Note: the PDK is modified. The flow below ran on IHP SG13G2 with a modified .lib file, in which the cells' delays, pin capacitances and power were randomly rescaled. The results are therefore not those of the original IHP SG13G2. The other PDK files (.lef, .gds, wire RC) are unchanged.

## src/rtl/soc_timer.sv

```systemverilog
// Memory-mapped SoC timer: prescaled 32-bit up-counter with compare match,
// optional auto-reload and a level interrupt, on a single-cycle core data bus.
module soc_timer #(
  parameter logic [31:0] BASE_ADDR = 32'h2000_0000,
  parameter int          PRESC_W   = 16
) (
  input  logic        clk_i,
  input  logic        rst_i,
  input  logic        req_i,
  input  logic        we_i,
  input  logic [31:0] addr_i,
  input  logic [31:0] wdata_i,
  output logic        sel_o,
  output logic [31:0] rdata_o,
  output logic        irq_o
);

  // Bus handshake: req_i is a one-cycle strobe with no ready/stall. A request
  // with sel_o high completes in that cycle: reads return rdata_o combinationally,
  // writes commit on the next rising edge.
  localparam logic [5:0] OFF_CTRL   = 6'h00;
  localparam logic [5:0] OFF_PRESC  = 6'h01;
  localparam logic [5:0] OFF_COUNT  = 6'h02;
  localparam logic [5:0] OFF_CMP    = 6'h03;
  localparam logic [5:0] OFF_STATUS = 6'h04;

  logic               en;
  logic               irq_en;
  logic               auto_rl;
  logic               match;
  logic [PRESC_W-1:0] presc;
  logic [PRESC_W-1:0] pcnt;
  logic [31:0]        count;
  logic [31:0]        compare;

  logic [5:0] off;
  logic       wr;
  logic       wr_ctrl;
  logic       wr_presc;
  logic       wr_count;
  logic       wr_cmp;
  logic       wr_status;
  logic       tick;
  logic       hit;
  logic       match_next;
  logic       irq_en_next;
  logic [1:0] unused_addr_bits;

  assign sel_o            = req_i & (addr_i[31:8] == BASE_ADDR[31:8]);
  assign off              = addr_i[7:2];
  assign unused_addr_bits = addr_i[1:0];

  assign wr        = sel_o & we_i;
  assign wr_ctrl   = wr & (off == OFF_CTRL);
  assign wr_presc  = wr & (off == OFF_PRESC);
  assign wr_count  = wr & (off == OFF_COUNT);
  assign wr_cmp    = wr & (off == OFF_CMP);
  assign wr_status = wr & (off == OFF_STATUS);

  assign tick = en & (pcnt == presc);

  // A software COUNT write suppresses both the increment and the match on that edge.
  assign hit         = tick & (count == compare) & ~wr_count;
  assign match_next  = hit | (match & ~(wr_status & wdata_i[0]));
  assign irq_en_next = wr_ctrl ? wdata_i[1] : irq_en;

  always_ff @(posedge clk_i or negedge rst_i) begin
    if (!rst_i) begin
      en      <= 1'b0;
      irq_en  <= 1'b0;
      auto_rl <= 1'b0;
      presc   <= '0;
      pcnt    <= '0;
      count   <= 32'h0;
      compare <= 32'hFFFF_FFFF;
      match   <= 1'b0;
      irq_o   <= 1'b0;
    end else begin
      if (wr_ctrl) begin
        en      <= wdata_i[0];
        irq_en  <= wdata_i[1];
        auto_rl <= wdata_i[2];
      end
      if (wr_presc) presc <= wdata_i[PRESC_W-1:0];
      if (wr_cmp) compare <= wdata_i;

      if (wr_ctrl || wr_presc) pcnt <= '0;
      else if (tick)           pcnt <= '0;
      else if (en)             pcnt <= pcnt + PRESC_W'(1);

      if (wr_count) count <= wdata_i;
      else if (tick) begin
        if ((count == compare) && auto_rl) count <= 32'h0;
        else                               count <= count + 32'd1;
      end

      match <= match_next;
      irq_o <= match_next & irq_en_next;
    end
  end

  always_comb begin
    rdata_o = 32'h0;
    if (sel_o && !we_i) begin
      case (off)
        OFF_CTRL:   rdata_o = {29'h0, auto_rl, irq_en, en};
        OFF_PRESC:  rdata_o = 32'(presc);
        OFF_COUNT:  rdata_o = count;
        OFF_CMP:    rdata_o = compare;
        OFF_STATUS: rdata_o = {31'h0, match};
        default:    rdata_o = 32'h0;
      endcase
    end
  end

endmodule

```

## config.mk

```make
export PLATFORM = ihp-sg13g2
export DESIGN_NAME = soc_timer
export DESIGN_NICKNAME = d
export VERILOG_FILES = /design/src/rtl/soc_timer.sv
export SDC_FILE = /design/constraint.sdc
export NUM_CORES = 1
export LEC_CHECK = 0
export BUFFER_PORTS_ARGS = -buffer_cell sg13g2_buf_2
export CAP_MARGIN = 20
export CORE_MARGIN = 18
export CORE_UTILIZATION = 60
export DETAILED_ROUTE_END_ITERATION = 8
export GPL_TIMING_DRIVEN = 0
export LIB_FILES = /design/modified/sg13g2_stdcell_typ_1p20V_25C.lib
export PLACE_DENSITY = 0.84
export REMOVE_ABC_BUFFERS = 1
export SLEW_MARGIN = 20
export SYNTH_ARGS = -nofsm -noshare
export SYNTH_HDL_FRONTEND = slang
export SYNTH_SLANG_ARGS = --single-unit
```

## constraint.sdc

```tcl
create_clock -name clk_i -period 2.8 [get_ports clk_i]
set_input_delay 0 -clock clk_i [delete_from_list [all_inputs] [get_ports clk_i]]
set_output_delay 0 -clock clk_i [all_outputs]
set_load 0.02 [all_outputs]
```

## ihp-sg13g2_excerpts/config.mk

```make
# Excerpt of ihp-sg13g2/config.mk
# The design's config.mk overrides what is set with ?=.
export DONT_USE_CELLS += \
sg13g2_lgcp_1 \
sg13g2_sighold \
sg13g2_slgcp_1 \
sg13g2_dfrbp_2
export IO_PLACER_V ?= Metal2
export IO_PLACER_H ?= Metal3
export MIN_ROUTING_LAYER    ?= Metal2
export MAX_ROUTING_LAYER    ?= Metal5
```

## ihp-sg13g2_excerpts/tech.lef

```lef
# Excerpt of ihp-sg13g2/lef/sg13g2_tech.lef
LAYER Metal1
  TYPE ROUTING ;
  DIRECTION HORIZONTAL ;
  PITCH 0.42 ;
  WIDTH 0.16 ;
END Metal1
LAYER Metal2
  TYPE ROUTING ;
  DIRECTION VERTICAL ;
  PITCH 0.48 ;
  WIDTH 0.20 ;
END Metal2
LAYER Metal3
  TYPE ROUTING ;
  DIRECTION HORIZONTAL ;
  PITCH 0.42 ;
  WIDTH 0.20 ;
END Metal3
LAYER Metal4
  TYPE ROUTING ;
  DIRECTION VERTICAL ;
  PITCH 0.48 ;
  WIDTH 0.20 ;
END Metal4
LAYER Metal5
  TYPE ROUTING ;
  DIRECTION HORIZONTAL ;
  PITCH 0.42 ;
  WIDTH 0.20 ;
END Metal5
# Excerpt of ihp-sg13g2/lef/sg13g2_stdcell.lef
SITE CoreSite
  CLASS CORE ;
  SIZE 0.48 BY 3.78 ;
END CoreSite
```

## ihp-sg13g2_excerpts/setRC.tcl

```tcl
# Excerpt of ihp-sg13g2/setRC.tcl
# kohm/um and pF/um, for estimates until the routed wires are extracted.
set_layer_rc -layer Metal2 -resistance 2.53519E-03 -capacitance 1.69121E-04
set_layer_rc -layer Metal3 -resistance 1.54329E-03 -capacitance 1.82832E-04
set_layer_rc -layer Metal4 -resistance 6.31424E-04 -capacitance 1.66454E-04
set_layer_rc -layer Metal5 -resistance 6.84051E-04 -capacitance 8.57431E-05
set_wire_rc -signal -resistance 2.07259E-03 -capacitance 1.73072E-04
set_wire_rc -clock -resistance 2.48603E-03 -capacitance 1.44812E-04
```

## ihp-sg13g2_excerpts/modified/cells.lib

```liberty
/* Modified .lib (not the original IHP SG13G2 values) */
/* Excerpt of the modified library that the flow read. Cells: for some kinds of gate, the type with
   the most instances after synthesis of the first run. It also covers part of the worst setup path
   after synthesis of the first run. Delay tables are given for some arcs of that path, cut to the
   rows and columns near its slews and loads. Of an arc's conditions, only those that set its delay
   on the path are kept. Further tables are examples, with their first few index points only.
   Everything else is left out. */
/* /design/modified/sg13g2_stdcell_typ_1p20V_25C.lib (modified) */
library (sg13g2_stdcell_typ_1p20V_25C) {
  delay_model : table_lookup;
  capacitive_load_unit (1,pf);
  leakage_power_unit : "1pW";
  time_unit : "1ns";
  voltage_unit : "1V";
  input_threshold_pct_fall : 50;
  input_threshold_pct_rise : 50;
  nom_voltage : 1.2;
  output_threshold_pct_fall : 50;
  output_threshold_pct_rise : 50;
  slew_lower_threshold_pct_fall : 20;
  slew_lower_threshold_pct_rise : 20;
  slew_upper_threshold_pct_fall : 80;
  slew_upper_threshold_pct_rise : 80;
  power_lut_template (POWER_7x7ds1) {
    variable_1 : input_transition_time;
    variable_2 : total_output_net_capacitance;
  }
  lu_table_template (TIMING_DELAY_7x7ds1) {
    variable_1 : input_net_transition;
    variable_2 : total_output_net_capacitance;
  }
  power_lut_template (passive_POWER_7x1ds1) {
    variable_1 : input_transition_time;
  }
  cell (sg13g2_a22oi_1) {
    area : 10.8486;
    cell_leakage_power : 122.201;
    pin (Y) {
      direction : "output";
      function : "!((A1*A2)+(B1*B2))";
      timing () {
        related_pin : "A1";
        timing_sense : negative_unate;
        timing_type : combinational;
        cell_rise (TIMING_DELAY_7x7ds1) {
          index_1 ("0.0186, 0.0966, 0.174");
          index_2 ("0.001, 0.0234");
          values ( \
            "0.0443417, 0.152151", \
            "0.067263, 0.179462", \
            "0.0808934, 0.202195" \
          );
        }
      }
    }
    pin (A1) {
      direction : "input";
      capacitance : 0.00273118;
    }
    pin (A2) {
      direction : "input";
      capacitance : 0.00272421;
    }
    pin (B1) {
      direction : "input";
      capacitance : 0.00267333;
    }
    pin (B2) {
      direction : "input";
      capacitance : 0.00265354;
    }
  }
  cell (sg13g2_and2_1) {
    area : 9.072;
    cell_leakage_power : 100.455;
    pin (X) {
      direction : "output";
      function : "(A*B)";
      timing () {
        related_pin : "A";
        timing_sense : positive_unate;
        timing_type : combinational;
        cell_rise (TIMING_DELAY_7x7ds1) {
          index_1 ("0.0186, 0.0966");
          index_2 ("0.001, 0.0234");
          values ( \
            "0.0616567, 0.125626", \
            "0.0915931, 0.156468" \
          );
        }
      }
    }
    pin (A) {
      direction : "input";
      capacitance : 0.00180522;
    }
    pin (B) {
      direction : "input";
      capacitance : 0.00180065;
    }
  }
  cell (sg13g2_buf_2) {
    area : 9.072;
    cell_leakage_power : 197.884;
    pin (X) {
      direction : "output";
      function : "A";
      timing () {
        related_pin : "A";
        timing_sense : positive_unate;
        timing_type : combinational;
        cell_fall (TIMING_DELAY_7x7ds1) {
          index_1 ("0.0186, 0.0966");
          index_2 ("0.001, 0.0468");
          values ( \
            "0.0677629, 0.13605", \
            "0.108035, 0.177765" \
          );
        }
      }
    }
    pin (A) {
      direction : "input";
      capacitance : 0.00199064;
    }
  }
  cell (sg13g2_buf_8) {
    area : 23.5872;
    pin (X) {
      direction : "output";
      function : "A";
      timing () {
        related_pin : "A";
        timing_sense : positive_unate;
        timing_type : combinational;
        cell_fall (TIMING_DELAY_7x7ds1) {
          index_1 ("0.0186, 0.0966");
          index_2 ("0.001, 0.1872");
          values ( \
            "0.0699753, 0.142728", \
            "0.11122, 0.185316" \
          );
        }
      }
    }
    pin (A) {
      direction : "input";
      capacitance : 0.00650999;
    }
  }
  cell (sg13g2_dfrbpq_1) {
    area : 48.9888;
    cell_leakage_power : 444.149;
    pin (Q) {
      direction : "output";
      function : "IQ";
      timing () {
        related_pin : "CLK";
        timing_sense : non_unate;
        timing_type : rising_edge;
        cell_fall (TIMING_DELAY_7x7ds1) {
          index_1 ("0.0186, 0.0966, 0.174");
          index_2 ("0.001, 0.0234, 0.039");
          values ( \
            "0.188228, 0.255124, 0.297352", \
            "0.234111, 0.301161, 0.343556", \
            "0.264956, 0.331971, 0.374319" \
          );
        }
      }
    }
    pin (CLK) {
      direction : "input";
      capacitance : 0.00246502;
      internal_power () {
        rise_power (passive_POWER_7x1ds1) {
          index_1 ("0.0186, 0.0966");
          values ( \
            "0.0152446, 0.0147115" \
          );
        }
      }
    }
    pin (D) {
      direction : "input";
      capacitance : 0.00126346;
    }
    pin (RESET_B) {
      direction : "input";
      capacitance : 0.00452713;
    }
    ff (IQ,IQN) {
      clear : "RESET_B'";
      clocked_on : "CLK";
      next_state : "D";
    }
  }
  cell (sg13g2_inv_1) {
    area : 5.4432;
    cell_leakage_power : 56.7029;
    pin (Y) {
      direction : "output";
      function : "!(A)";
      timing () {
        related_pin : "A";
        timing_sense : negative_unate;
        timing_type : combinational;
        cell_rise (TIMING_DELAY_7x7ds1) {
          index_1 ("0.0186, 0.0966, 0.174");
          index_2 ("0.001, 0.0234");
          values ( \
            "0.0197421, 0.081501", \
            "0.0382401, 0.122284", \
            "0.0474809, 0.154589" \
          );
        }
      }
    }
    pin (A) {
      direction : "input";
      capacitance : 0.00229396;
    }
  }
  cell (sg13g2_mux2_1) {
    area : 18.144;
    cell_leakage_power : 162.584;
    pin (X) {
      direction : "output";
      function : "(!S*A0)+(S*A1)";
      timing () {
        related_pin : "A0";
        timing_sense : positive_unate;
        timing_type : combinational;
        cell_rise (TIMING_DELAY_7x7ds1) {
          index_1 ("0.0186, 0.0966, 0.174");
          index_2 ("0.001, 0.0234, 0.039");
          values ( \
            "0.0668757, 0.126655, 0.16423", \
            "0.0969375, 0.156998, 0.194655", \
            "0.117394, 0.178211, 0.215989" \
          );
        }
      }
    }
    pin (A0) {
      direction : "input";
      capacitance : 0.00247469;
    }
    pin (A1) {
      direction : "input";
      capacitance : 0.0025673;
    }
    pin (S) {
      direction : "input";
      capacitance : 0.00449478;
    }
  }
  cell (sg13g2_nand2_1) {
    area : 7.2576;
    cell_leakage_power : 63.3716;
    pin (Y) {
      direction : "output";
      function : "!(A*B)";
      internal_power () {
        related_pin : "B";
        rise_power (POWER_7x7ds1) {
          index_1 ("0.0186, 0.0966");
          index_2 ("0.001, 0.0234");
          values ( \
            "0.00281968, 0.00303295", \
            "0.00259917, 0.00283617" \
          );
        }
      }
    }
    pin (A) {
      direction : "input";
      capacitance : 0.0026262;
    }
    pin (B) {
      direction : "input";
      capacitance : 0.00271009;
    }
  }
  cell (sg13g2_nand3_1) {
    area : 9.072;
    pin (Y) {
      direction : "output";
      function : "!(A*B*C)";
      timing () {
        related_pin : "B";
        timing_sense : negative_unate;
        timing_type : combinational;
        cell_rise (TIMING_DELAY_7x7ds1) {
          index_1 ("0.0186, 0.0966, 0.174");
          index_2 ("0.001, 0.0234");
          values ( \
            "0.0239251, 0.0754072", \
            "0.0462081, 0.110503", \
            "0.0584255, 0.138838" \
          );
        }
      }
    }
    pin (A) {
      direction : "input";
      capacitance : 0.00262059;
    }
    pin (B) {
      direction : "input";
      capacitance : 0.00273864;
    }
    pin (C) {
      direction : "input";
      capacitance : 0.00271104;
    }
  }
  cell (sg13g2_nor2_1) {
    area : 7.2576;
    cell_leakage_power : 45.6079;
    pin (Y) {
      direction : "output";
      function : "!(A+B)";
    }
    pin (A) {
      direction : "input";
      capacitance : 0.00294946;
    }
    pin (B) {
      direction : "input";
      capacitance : 0.00283149;
    }
  }
  cell (sg13g2_nor4_1) {
    area : 10.8864;
    pin (Y) {
      direction : "output";
      function : "!(A+B+C+D)";
      timing () {
        related_pin : "A";
        timing_sense : negative_unate;
        timing_type : combinational;
        cell_rise (TIMING_DELAY_7x7ds1) {
          index_1 ("0.0186, 0.0966");
          index_2 ("0.001, 0.0234, 0.039");
          values ( \
            "0.143679, 0.474426, 0.701803", \
            "0.17504, 0.506755, 0.734706" \
          );
        }
      }
    }
    pin (A) {
      direction : "input";
      capacitance : 0.00289715;
    }
    pin (B) {
      direction : "input";
      capacitance : 0.00291291;
    }
    pin (C) {
      direction : "input";
      capacitance : 0.00288316;
    }
    pin (D) {
      direction : "input";
      capacitance : 0.00274761;
    }
  }
  cell (sg13g2_o21ai_1) {
    area : 9.072;
    cell_leakage_power : 78.5168;
    pin (Y) {
      direction : "output";
      function : "!((A1+A2)*B1)";
      timing () {
        related_pin : "A1";
        timing_sense : negative_unate;
        timing_type : combinational;
        cell_rise (TIMING_DELAY_7x7ds1) {
          index_1 ("0.0186, 0.0966");
          index_2 ("0.001, 0.0234, 0.039");
          values ( \
            "0.0554784, 0.18561, 0.274717", \
            "0.0791391, 0.212507, 0.301848" \
          );
        }
      }
      internal_power () {
        related_pin : "B1";
        rise_power (POWER_7x7ds1) {
          index_1 ("0.0186, 0.0966");
          index_2 ("0.001, 0.0234");
          values ( \
            "0.00191602, 0.00249704", \
            "0.0017425, 0.00223001" \
          );
        }
      }
    }
    pin (A1) {
      direction : "input";
      capacitance : 0.00246123;
    }
    pin (A2) {
      direction : "input";
      capacitance : 0.00243864;
    }
    pin (B1) {
      direction : "input";
      capacitance : 0.00234303;
    }
  }
  cell (sg13g2_or3_1) {
    area : 12.7008;
    pin (X) {
      direction : "output";
      function : "(A+B+C)";
      timing () {
        related_pin : "B";
        timing_sense : positive_unate;
        timing_type : combinational;
        cell_fall (TIMING_DELAY_7x7ds1) {
          index_1 ("0.0186, 0.0966");
          index_2 ("0.001, 0.0234");
          values ( \
            "0.156291, 0.247775", \
            "0.190652, 0.282463" \
          );
        }
      }
    }
    pin (A) {
      direction : "input";
      capacitance : 0.00259423;
    }
    pin (B) {
      direction : "input";
      capacitance : 0.00252763;
    }
    pin (C) {
      direction : "input";
      capacitance : 0.00240308;
    }
  }
  cell (sg13g2_or4_1) {
    area : 14.5152;
    cell_leakage_power : 67.0189;
    pin (X) {
      direction : "output";
      function : "(A+B+C+D)";
    }
    pin (A) {
      direction : "input";
      capacitance : 0.00258785;
    }
    pin (B) {
      direction : "input";
      capacitance : 0.00249715;
    }
    pin (C) {
      direction : "input";
      capacitance : 0.00246439;
    }
    pin (D) {
      direction : "input";
      capacitance : 0.00238229;
    }
  }
  cell (sg13g2_xnor2_1) {
    area : 14.5152;
    cell_leakage_power : 124.651;
    pin (Y) {
      direction : "output";
      function : "!(A^B)";
      timing () {
        related_pin : "B";
        timing_sense : positive_unate;
        timing_type : combinational;
        when : "A";
        cell_fall (TIMING_DELAY_7x7ds1) {
          index_1 ("0.0186, 0.0966, 0.174");
          index_2 ("0.001, 0.0234, 0.039");
          values ( \
            "0.100716, 0.228466, 0.317537", \
            "0.145541, 0.276669, 0.366048", \
            "0.174647, 0.307395, 0.396743" \
          );
        }
      }
    }
    pin (A) {
      direction : "input";
      capacitance : 0.00410391;
    }
    pin (B) {
      direction : "input";
      capacitance : 0.00371447;
    }
  }
}
```

Results with the modified .lib:
==> Use of the excerpt's cells after synthesis of the first run <==
{ "synth_cells_by_type": {"columns": ["lib_cell", "count", "area_um2"], "rows": [
  ["dfrbpq_1", 101, 4947.9],
  ["nand2_1", 93, 675.0],
  ["o21ai_1", 87, 789.3],
  ["buf_2", 56, 508.0],
  ["a22oi_1", 53, 575.0],
  ["nand3_1", 51, 462.7],
  ["inv_1", 45, 244.9],
  ["nor2_1", 44, 319.3],
  ["xnor2_1", 43, 624.2],
  ["nor4_1", 33, 359.3],
  ["and2_1", 23, 208.7],
  ["mux2_1", 16, 290.3],
  ["buf_8", 11, 259.5],
  ["or4_1", 7, 101.6],
  ["or3_1", 2, 25.4],
  ["other types (21)", 209, 2355.1],
  ["all cells", 874, 12746.0]
]} }

==> Worst setup path after synthesis of the first run, arc by arc <==
No wires, ideal clock.
{ "synth_launch": {"path_kind": "register -> register", "launch_clock_arrival_ns": 0.0000} }
{ "synth_path_arcs": {"columns": ["lib_cell", "pins", "edge_in_out", "input_transition_ns", "load_pF", "cell_delay_ns", "out_arrival_ns"], "rows": [
  ["dfrbpq_1", "CLK -> Q", "rise -> fall", 0.0000, 0.0027, 0.1823, 0.1823],
  ["buf_4", "A -> X", "fall -> fall", 0.0236, 0.0265, 0.0916, 0.2740],
  ["xnor2_1", "B -> Y", "fall -> fall", 0.0390, 0.0029, 0.1235, 0.3975],
  ["nor4_1", "A -> Y", "fall -> rise", 0.0584, 0.0028, 0.1867, 0.5842],
  ["nand4_1", "B -> Y", "rise -> fall", 0.1412, 0.0055, 0.1181, 0.7023],
  ["or3_1", "B -> X", "fall -> fall", 0.0920, 0.0020, 0.1925, 0.8948],
  ["buf_2", "A -> X", "fall -> fall", 0.0385, 0.0114, 0.0936, 0.9884],
  ["buf_8", "A -> X", "fall -> fall", 0.0348, 0.0338, 0.0914, 1.0799],
  ["buf_8", "A -> X", "fall -> fall", 0.0318, 0.0264, 0.0870, 1.1668],
  ["nand3_1", "B -> Y", "fall -> rise", 0.0287, 0.0028, 0.0312, 1.1980],
  ["nand4_1", "B -> Y", "rise -> fall", 0.0283, 0.0013, 0.0620, 1.2600]
]} }
{ "synth_path_end": {"t_arrival_ns": 1.2600, "t_required_ns": 2.6452, "setup_slack_ns": 1.3851} }

Results with the modified .lib:
==> results of run 1 <==
area by class of cell:
| class | count | area [um2] | share of cell area |
|---|---|---|---|
| inverter | 45 | 244.9 | 0.01673 |
| multi-input combinational | 620 | 6345 | 0.4335 |
| timing repair buffer | 237 | 2190 | 0.1496 |
| sequential | 101 | 4948 | 0.3380 |
| clock buffer | 28 | 909.0 | 0.06210 |
how the worst max path moves through the flow:
| stage | startpoint | end | slack (ns) | depth (start not counted) |
|---|---|---|---|---|
| 6_report | count[29] | count[21] | 0.41 | 10 |
| 5_1_grt | count[29] | count[21] | 0.22 | 10 |
| 4_1_cts | count[29] | count[21] | 0.41 | 10 |
| 3_5_place_dp | addr_i[6] | count[8] | 0.39 | 13 |
| 3_3_place_gp | addr_i[3] | presc[10] | -0.04 | 6 |
| 2_1_floorplan | addr_i[17] | compare[0] | 0.96 | 5 |
per-stage QoR:
| stage | instances | total power, mW |
|---|---|---|
| CTS | 1031 | 5.039 |
| floorplan | 766 | 2.707 |
| finish | 1031 | 5.036 |
| detailed placement | 971 | 2.804 |
| global placement | 865 | 2.792 |
| global route | 1031 | 5.103 |
cell usage in the layout (no fill, tap or decap), types with 32 or more instances in the layout:
cell / Yosys / final
buf_1: 21 / 106
nand2_1: 93 / 93
nor4_1: 33 / 33
nand3_1: 51 / 51
nand4_1: 43 / 43
inv_1: 45 / 45
dlygate4sd3_1: 0 / 32
buf_2: 56 / 99
o21ai_1: 87 / 87
nor2_1: 44 / 44
a22oi_1: 53 / 53
dfrbpq_1: 101 / 101
xnor2_1: 43 / 43
layer usage:
metal | global-route usage | vias to the layer above
Metal3 | 0.2049 | 474
Metal4 | 0.01335 | 17
Metal2 | 0.3155 | 3340
Metal5 | 0.002324 | -
Metal1 | - | 3442
kinds of logic (layout without fill, tap and decap cells):
kind of cell              after synthesis  count (layout)  synth area share
DFF                                   101             101            0.3882
AOI/OAI and AO/OA                     178             178            0.1364
muxes                                  18              18           0.02875
xor gates and xnor gates               48              48           0.05466
and+or+nand+nor                       376             376            0.2779
buffers and inverters                 153             310            0.1142
critical path, delay by kind of cell (launching register included):
family / cells / cell delay [ns]
compound gates: 1 / 0.11
buf+inv: 4 / 0.84
xor+xnor: 1 / 0.26
simple gates: 4 / 0.78
flops: 1 / 0.24
timing repair:
action	in CTS	in global routing
resized for setup	0	0
setup buffers	0	0
hold buffers	32	0
endpoints found under the hold margin	85	0
setup endpoints to repair	0	0
power by group through the flow:
| stage | Clock (mW) | Combinational [mW] | Sequential (mW) |
|---|---|---|---|
| floorplan | 0 | 0.0277 | 2.68 |
| global placement | 0 | 0.109 | 2.68 |
| detailed placement | 0 | 0.127 | 2.68 |
| CTS | 2.21 | 0.174 | 2.65 |
| global route | 2.27 | 0.186 | 2.65 |
| finish | 2.21 | 0.177 | 2.65 |
sequential cells by signal, summed over array words and instances, names as in the netlist:
register	flops
match	1
irq_o	1
pcnt	16
irq_en	1
count	32
auto_rl	1
compare	32
en	1
presc	16
==> results.json, run 1 <==
{
  "remaining_drc_errors": 0,
  "cp_cell_sequence": "xnor2_1 > nor4_1 > nand4_1 > or3_1 > buf_1 > buf_1 > nand2_2 > buf_1 > buf_1 > o21ai_1",
  "worstMarginPinSlew_ns": 0.3969,
  "p_sw_uw": 462.7,
  "first_iter_violations": 757,
  "cts_tree": "done",
  "critPathKind": "flip-flop to flip-flop",
  "maxUsedRoutingLayer": "Metal5",
  "seqPwrFrac": 0.526,
  "path_clk_slew_ns": 0.03,
  "place.gp.congestion": 0.5658,
  "die_y_um": 181.8,
  "drive_gt1_frac": 0.1426,
  "slew_violations": 0,
  "numPortBuffers": 99,
  "ys_types": 36,
  "combPwrFrac": 0.035,
  "dr_total_vias": 7273,
  "setup_violations": 0,
  "hold_start": "we_i",
  "fin_crit_ns": 2.386,
  "required_ns": 2.95,
  "crit_arrival_ns": 2.53,
  "detail_route.wirelength.metal2_mm": 14.61,
  "holdWs_ns": 0.04852,
  "yosys_warnings": 1,
  "fmax_ghz": 0.4191,
  "whs_path_depth": 4,
  "synth_top_area_share": 0.3882,
  "htreeDepth": 4,
  "intPower_mw": 4.572,
  "cellPowerDensity_mw_per_mm2": 344.0,
  "reg2reg_from": "count[29]",
  "pre_cts_ws_ns": 0.3922,
  "clk_latency_ns": 0.31,
  "io_pins": 102,
  "routed_wl_mm": 32.36,
  "grt_antenna_before_repair": 0,
  "synthTopCellsByArea": "dfrbpq_1 (39%), o21ai_1 (6.2%), nand2_1 (5.3%)",
  "tns_ns": 0,
  "synth_top_flop_cell": "dfrbpq_1",
  "place_area_mm2": 0.01321,
  "fillers": 978,
  "worst_setup_path_end_kind": "flip-flop",
  "drtAntennaViolNets": 0,
  "final_util": 0.7006,
  "drtPass1Iterations": 5,
  "synth_common_cells": "dfrbpq_1 (101), nand2_1 (93), o21ai_1 (87), buf_2 (56), a22oi_1 (53)",
  "ys_ff_latch": 101,
  "setup_ws_ns": 0.4141,
  "drv_fanout": 1,
  "grt_util_all_layers": 0.1305,
  "critPathSlowestCell": "nor4_1",
  "grt_max_degree": 17,
  "yosysTopAreaCell": "dfrbpq_1",
  "nWellTaps": 0,
  "failed_checks": "max-fanout violations",
  "dpl.hpwl_mm": 24.36,
  "min_period_over_period": 0.8521,
  "die-area_mm2": 0.03304,
  "hold_path_class": "primary input to flip-flop",
  "p_leak_nw": 338.5,
  "wl_metal3_mm": 14.43,
  "clock_power_share": 0.439,
  "clockBufferDepth": 2,
  "grt_overflow": 0,
  "r2r_end": "count[21]",
  "status": "finished, violations left",
  "grt_pass1_vias": 7030,
  "die_w_um": 181.8,
  "dr_wl_metal4_mm": 3.065,
  "syn_avg_cell_area_um2": 14.59,
  "synth-seq-area-share": 0.3882,
  "start_kind": "flip-flop",
  "nets": 1090,
  "yosysMostFrequentCell": "dfrbpq_1",
  "design_area_mm2": 0.01464,
  "post_drt_wl_per_cell_um": 31.39,
  "switching_share": 0.09189,
  "synthCells": 874,
  "cap_violations": 0,
  "crit_top_cell": "buf_1",
  "reg2reg_depth": 10,
  "via_per_inst": 7.054,
  "start_util": 0.6102,
  "crit_fanout": 8,
  "cts-root-buf": "buf_8",
  "min_to": "match",
  "grt_pass1_wl_mm": 49.29,
  "rows": 38,
  "slew_headroom": 0.8417,
  "syn_area_mm2": 0.01275,
  "max_stage_delay_ns": 0.37,
  "cts_inserted_buffers": 17,
  "rsz0062_at_grt": "no",
  "areaGrowthSynthToFinish_pct": 14.82,
  "cts.sink_count": 101,
  "hold_violations": 0,
  "peakVddDrop_mv": 8.154,
  "rrSetupSlack_ns": 0.41,
  "fin_skew_ns": 0.009522,
  "core_region_area_mm2": 0.02089,
  "diodes": 0
}
(Power assumes the default switching activity.)
==> run 2: changes to the inputs <==
--- a/config.mk
+++ b/config.mk
@@ -8,11 +8,12 @@
 export BUFFER_PORTS_ARGS = -buffer_cell sg13g2_buf_2
 export CAP_MARGIN = 20
 export CORE_MARGIN = 18
-export CORE_UTILIZATION = 60
+export CORE_UTILIZATION = 64
+export CTS_CLUSTER_DIAMETER = 80
 export DETAILED_ROUTE_END_ITERATION = 8
 export GPL_TIMING_DRIVEN = 0
 export LIB_FILES = /design/modified/sg13g2_stdcell_typ_1p20V_25C.lib
-export PLACE_DENSITY = 0.84
+export PLACE_DENSITY = 0.88
 export REMOVE_ABC_BUFFERS = 1
 export SLEW_MARGIN = 20
 export SYNTH_ARGS = -nofsm -noshare
Results with the modified .lib:
==> results.json, run 2 (synthesis results as in run 1) <==
{
  "grt_pass1_wl_mm": 50.18,
  "clk_latency_ns": 0.30,
  "dpl.hpwl_mm": 24.25,
  "worst_setup_path_end_kind": "flip-flop",
  "cts.sink_count": 101,
  "failed_checks": "max-fanout violations",
  "required_ns": 2.94,
  "grt_antenna_before_repair": 0,
  "peakVddDrop_mv": 7.909,
  "clockBufferDepth": 2,
  "cts_inserted_buffers": 17,
  "cp_num_buf_inv": 3,
  "setup_violations": 0,
  "drive_gt1_frac": 0.1427,
  "rows": 37,
  "areaGrowthSynthToFinish_pct": 14.76,
  "critPathKind": "flip-flop to flip-flop",
  "total_power_mw": 5.037,
  "path_delay_family": "simple AND/OR/NAND/NOR gates",
  "layout_common_cells": "buf_1 (105), dfrbpq_1 (101), buf_2 (99)",
  "slew_violations": 0,
  "nets": 1089,
  "grt_max_degree": 17,
  "dr_wl_metal4_mm": 3.576,
  "die_y_um": 177.1,
  "core_region_area_mm2": 0.01967,
  "rrSetupSlack_ns": 0.36,
  "nWellTaps": 0,
  "layout_commonest_cell": "buf_1",
  "first_iter_violations": 644,
  "post-place-cells": 970,
  "fin_crit_ns": 2.444,
  "dr_total_vias": 7477,
  "remaining_drc_errors": 0,
  "status": "finished, violations left",
  "cts_setup_buffers": 0,
  "htreeDepth": 4,
  "path_clk_slew_ns": 0.03,
  "grt_pass1_vias": 7117,
  "final_cells": 1030,
  "die-area_mm2": 0.03138,
  "hold_violations": 0,
  "via_per_inst": 7.259,
  "routed_wl_mm": 32.56,
  "numPortBuffers": 99,
  "design_area_mm2": 0.01463,
  "max_stage_delay_ns": 0.40,
  "start_util": 0.6481,
  "slew_headroom": 0.8586,
  "cts_tree": "done",
  "maxUsedRoutingLayer": "Metal5",
  "io_pins": 102,
  "setup_ws_ns": 0.3557,
  "fillers": 822,
  "cp_cell_sequence": "xnor2_1 > nor4_1 > nand4_1 > or3_1 > buf_1 > buf_1 > nand2_2 > buf_1 > o21ai_1",
  "diodes": 0,
  "critPathSlowestCell": "nor4_1",
  "die_w_um": 177.1,
  "crit_top_cell": "buf_1",
  "grt_overflow": 0,
  "p_leak_nw": 302.1,
  "post_drt_wl_per_cell_um": 31.61,
  "drtAntennaViolNets": 0,
  "detail_route.wirelength.metal2_mm": 14.39,
  "cellPowerDensity_mw_per_mm2": 344.3,
  "fmax_ghz": 0.4091,
  "grt_util_all_layers": 0.1398,
  "rsz0062_at_grt": "no",
  "cts-root-buf": "buf_8",
  "start_kind": "flip-flop",
  "pre_cts_ws_ns": 0.5245,
  "reg.largest.list": "compare: 32 flops, count: 32 flops",
  "wl_metal3_mm": 14.45,
  "crit_fanout": 8,
  "tns_ns": 0,
  "hold_path_class": "primary input to flip-flop",
  "crit_arrival_ns": 2.58,
  "drv_fanout": 1,
  "fin_skew_ns": 0.008149,
  "worstMarginPinSlew_ns": 0.3545,
  "place_area_mm2": 0.01320,
  "ctsResizeCount": 0,
  "cap_violations": 0,
  "place.gp.congestion": 0.4854,
  "drtPass1Iterations": 5,
  "min_period_over_period": 0.8730
}
==> run 2: cell count changes in the layout (fill, tap and decap cells not counted), sizes merged <==
cell and change:
buf -1
==> run 2: layout make-up <==
type	count	area, um2	share of cell area
clock buffer	28	909.0	0.06214
inverter	45	244.9	0.01674
multi-input combinational	620	6345	0.4337
sequential	101	4948	0.3382
timing repair buffer	236	2183	0.1492
==> run 2: repair_timing <==
item / 4_1_cts / 5_1_grt
hold endpoints to repair: 85 / 0
hold buffers: 32 / 0
endpoints found under the setup margin: 0 / 0
==> run 2: per-layer routing <==
metal   vias to the layer above  global-route usage
Metal1                     3441                   -
Metal2                     3437              0.3478
Metal3                      575              0.2160
Metal4                       24             0.01188
Metal5                        -                   0
==> run 2: per-stage QoR <==
stage / hold slack, ns / utilization
after floorplan: 0.08027 / -
after global placement: 0.1516 / 0.6322
after detailed placement: 0.1542 / 0.6710
after CTS: 0.02164 / 0.7438
after global routing: 0.03964 / 0.7438
final: 0.03426 / 0.7438
==> run 2: worst register-to-register path, stage by stage, from the launching register on <==
cell and delay, ns:
dfrbpq_1 0.30, xnor2_1 0.26, nor4_1 0.40, nand4_1 0.19
or3_1 0.30, buf_1 0.22, buf_1 0.21, nand2_2 0.07
buf_1 0.24, o21ai_1 0.11
==> run 2: worst paths after layout <==
check,start,end,cells past startpoint
worst min register to register,match,match,2
min in group asynchronous,rst_i,count[27],3
max in group asynchronous,rst_i,auto_rl,5
worst max-delay path,count[2],count[31],9
worst min-delay path,addr_i[4],match,5
worst max register to register,count[2],count[31],9
==> run 2: power by group <==
group | switching [mW] | internal [mW] | total, mW
clock | 0.404 | 1.81 | 2.21
sequential | 0.0000833 | 2.65 | 2.65
combinational | 0.0613 | 0.114 | 0.175
==> run 3: changes to the inputs <==
--- a/config.mk
+++ b/config.mk
@@ -5,15 +5,18 @@
 export SDC_FILE = /design/constraint.sdc
 export NUM_CORES = 1
 export LEC_CHECK = 0
+export ABC_CLOCK_PERIOD_IN_PS = 2800
 export BUFFER_PORTS_ARGS = -buffer_cell sg13g2_buf_2
 export CAP_MARGIN = 20
+export CELL_PAD_IN_SITES_DETAIL_PLACEMENT = 0
+export CELL_PAD_IN_SITES_GLOBAL_PLACEMENT = 1
 export CORE_MARGIN = 18
-export CORE_UTILIZATION = 64
+export CORE_UTILIZATION = 50
 export CTS_CLUSTER_DIAMETER = 80
 export DETAILED_ROUTE_END_ITERATION = 8
 export GPL_TIMING_DRIVEN = 0
 export LIB_FILES = /design/modified/sg13g2_stdcell_typ_1p20V_25C.lib
-export PLACE_DENSITY = 0.88
+export PLACE_DENSITY_LB_ADDON = 0.1
 export REMOVE_ABC_BUFFERS = 1
 export SLEW_MARGIN = 20
 export SYNTH_ARGS = -nofsm -noshare
Results with the modified .lib:
==> results.json, run 3 (synthesis results as in run 1) <==
{
  "crit_fanout": 8,
  "cts_inserted_buffers": 17,
  "die-area_mm2": 0.03829,
  "final_util": 0.5785,
  "failed_checks": "max-fanout violations",
  "pre_cts_ws_ns": 0.4442,
  "design_area_mm2": 0.01464,
  "crit_arrival_ns": 2.57,
  "status": "finished, violations left",
  "slew_headroom": 0.8414,
  "start_util": 0.5039,
  "p_leak_nw": 486.4,
  "dr_total_vias": 7033,
  "cap_violations": 0,
  "use_metal4": 0.002427,
  "whs_path_depth": 5,
  "cellPowerDensity_mw_per_mm2": 345.2,
  "drive_gt1_frac": 0.1426,
  "start_kind": "flip-flop",
  "areaGrowthSynthToFinish_pct": 14.82,
  "layout_commonest_cell": "buf_1",
  "numPortBuffers": 99,
  "first_iter_violations": 516,
  "hold_start": "addr_i[4]",
  "layout_common_cells": "buf_1 (106), dfrbpq_1 (101), buf_2 (99)",
  "critPathKind": "flip-flop to flip-flop",
  "die_w_um": 195.7,
  "grt_antenna_before_repair": 0,
  "fin_skew_ns": 0.01388,
  "critPathSlowestCell": "xor2_1",
  "io_pins": 102,
  "clockBufferDepth": 2,
  "post_drt_wl_per_cell_um": 32.35,
  "drtAntennaViolNets": 0,
  "die_y_um": 195.7,
  "cts_tree": "done",
  "crit_top_cell": "buf_1",
  "grt_pass1_vias": 6945,
  "max_stage_delay_ns": 0.31,
  "via_per_inst": 6.822,
  "routed_wl_mm": 33.35,
  "hold_path_class": "primary input to flip-flop",
  "grt_pass1_wl_mm": 50.63,
  "cts.sink_count": 101,
  "min_to": "match",
  "setup_ws_ns": 0.3769,
  "nWellTaps": 0,
  "reg2reg_depth": 11,
  "rsz0062_at_grt": "no",
  "path_clk_slew_ns": 0.03,
  "clk_latency_ns": 0.31,
  "cts_setup_buffers": 0,
  "htreeDepth": 4,
  "worstMarginPinSlew_ns": 0.3977,
  "place.gp.congestion": 0.6209,
  "slew_violations": 0,
  "min_period_over_period": 0.8654,
  "required_ns": 2.94,
  "r2r_end": "pcnt[4]",
  "core_region_area_mm2": 0.02530,
  "cts-root-buf": "buf_8",
  "peakVddDrop_mv": 8.540,
  "dpl.hpwl_mm": 26.28,
  "rows": 42,
  "cp_cell_sequence": "xor2_1 > nor4_1 > nand3b_1 > buf_1 > buf_1 > or2_1 > buf_1 > buf_1 > buf_1 > a21oi_1 > o21ai_1",
  "drv_fanout": 1,
  "fin_crit_ns": 2.423,
  "hold_violations": 0,
  "grt_util_all_layers": 0.1164,
  "worst_setup_path_end_kind": "flip-flop",
  "reg.largest.list": "compare: 32 flops, count: 32 flops",
  "nets": 1090,
  "grt-busiest-layer": "Metal2",
  "fillers": 1413,
  "grt_overflow": 0,
  "grtUsagemetal2": 0.2912,
  "setup_violations": 0,
  "gr-usage-metal3": 0.1844,
  "grt_max_degree": 17,
  "drtPass1Iterations": 5,
  "remaining_drc_errors": 0,
  "fmax_ghz": 0.4127,
  "place_area_mm2": 0.01321,
  "reg2reg_from": "pcnt[0]",
  "rrSetupSlack_ns": 0.38,
  "diodes": 0
}
-- run 3: cell types whose count changed in the layout (fill, tap and decap cells not counted), sizes merged --
cell	change
buf	+1
-- run 3: how the worst max path moves through the flow --
stage                           from          to  slack, ns  cells after the start
after floorplan           addr_i[17]  compare[0]       0.96                      5
after global placement     addr_i[3]   presc[11]      -0.13                      6
after detailed placement     pcnt[0]     pcnt[5]       0.44                     11
after CTS                    pcnt[0]     pcnt[4]       0.41                     11
after global routing         pcnt[0]     pcnt[5]       0.24                     11
final                        pcnt[0]     pcnt[4]       0.38                     11
-- run 3: cell type report --
class | count | area, um2 | share of cell area
sequential | 101 | 4948 | 0.3380
clock buffer | 28 | 909.0 | 0.06210
timing repair buffer | 237 | 2190 | 0.1496
inverter | 45 | 244.9 | 0.01673
multi-input combinational | 620 | 6345 | 0.4335
-- run 3: power by group --
part / switching (mW) / internal [mW] / total (mW)
Combinational: 0.0616 / 0.114 / 0.176
Clock: 0.416 / 1.81 / 2.23
Sequential: 0.0000788 / 2.65 / 2.65
Total: 0.478 / 4.57 / 5.05
-- run 3: metrics by stage --
step | power, mW | std cells | hold WS [ns] | TNS [ns]
after floorplan | 2.707 | 766 | 0.08027 | 0
after global placement | 2.794 | 865 | 0.1525 | -1.873
after detailed placement | 2.807 | 971 | 0.1569 | 0
after CTS | 5.059 | 1031 | 0.005197 | 0
after global routing | 5.133 | 1031 | 0.007695 | 0
final | 5.053 | 1031 | 0.02851 | 0
-- run 3: what timing repair did --
| item | in CTS | in global routing |
|---|---|---|
| resized for setup | 0 | 0 |
| hold buffers | 32 | 0 |
| hold endpoints to repair | 85 | 0 |
-- run 3: layer usage --
layer | vias up | share of wire | wire (um)
Metal3 | 260 | 0.45 | 15090
Metal4 | 4 | 0.060 | 2014
Metal1 | 3440 | - | -
Metal2 | 3329 | 0.49 | 16230
Metal5 | - | 0.00063 | 21
-- run 3: critical path, delay by kind of cell (launching register included) --
kind / cells / cell delay (ns)
simple gates: 3 / 0.36
buf+inv: 5 / 1.12
flops: 1 / 0.28
compound gates: 2 / 0.19
xor+xnor: 1 / 0.31
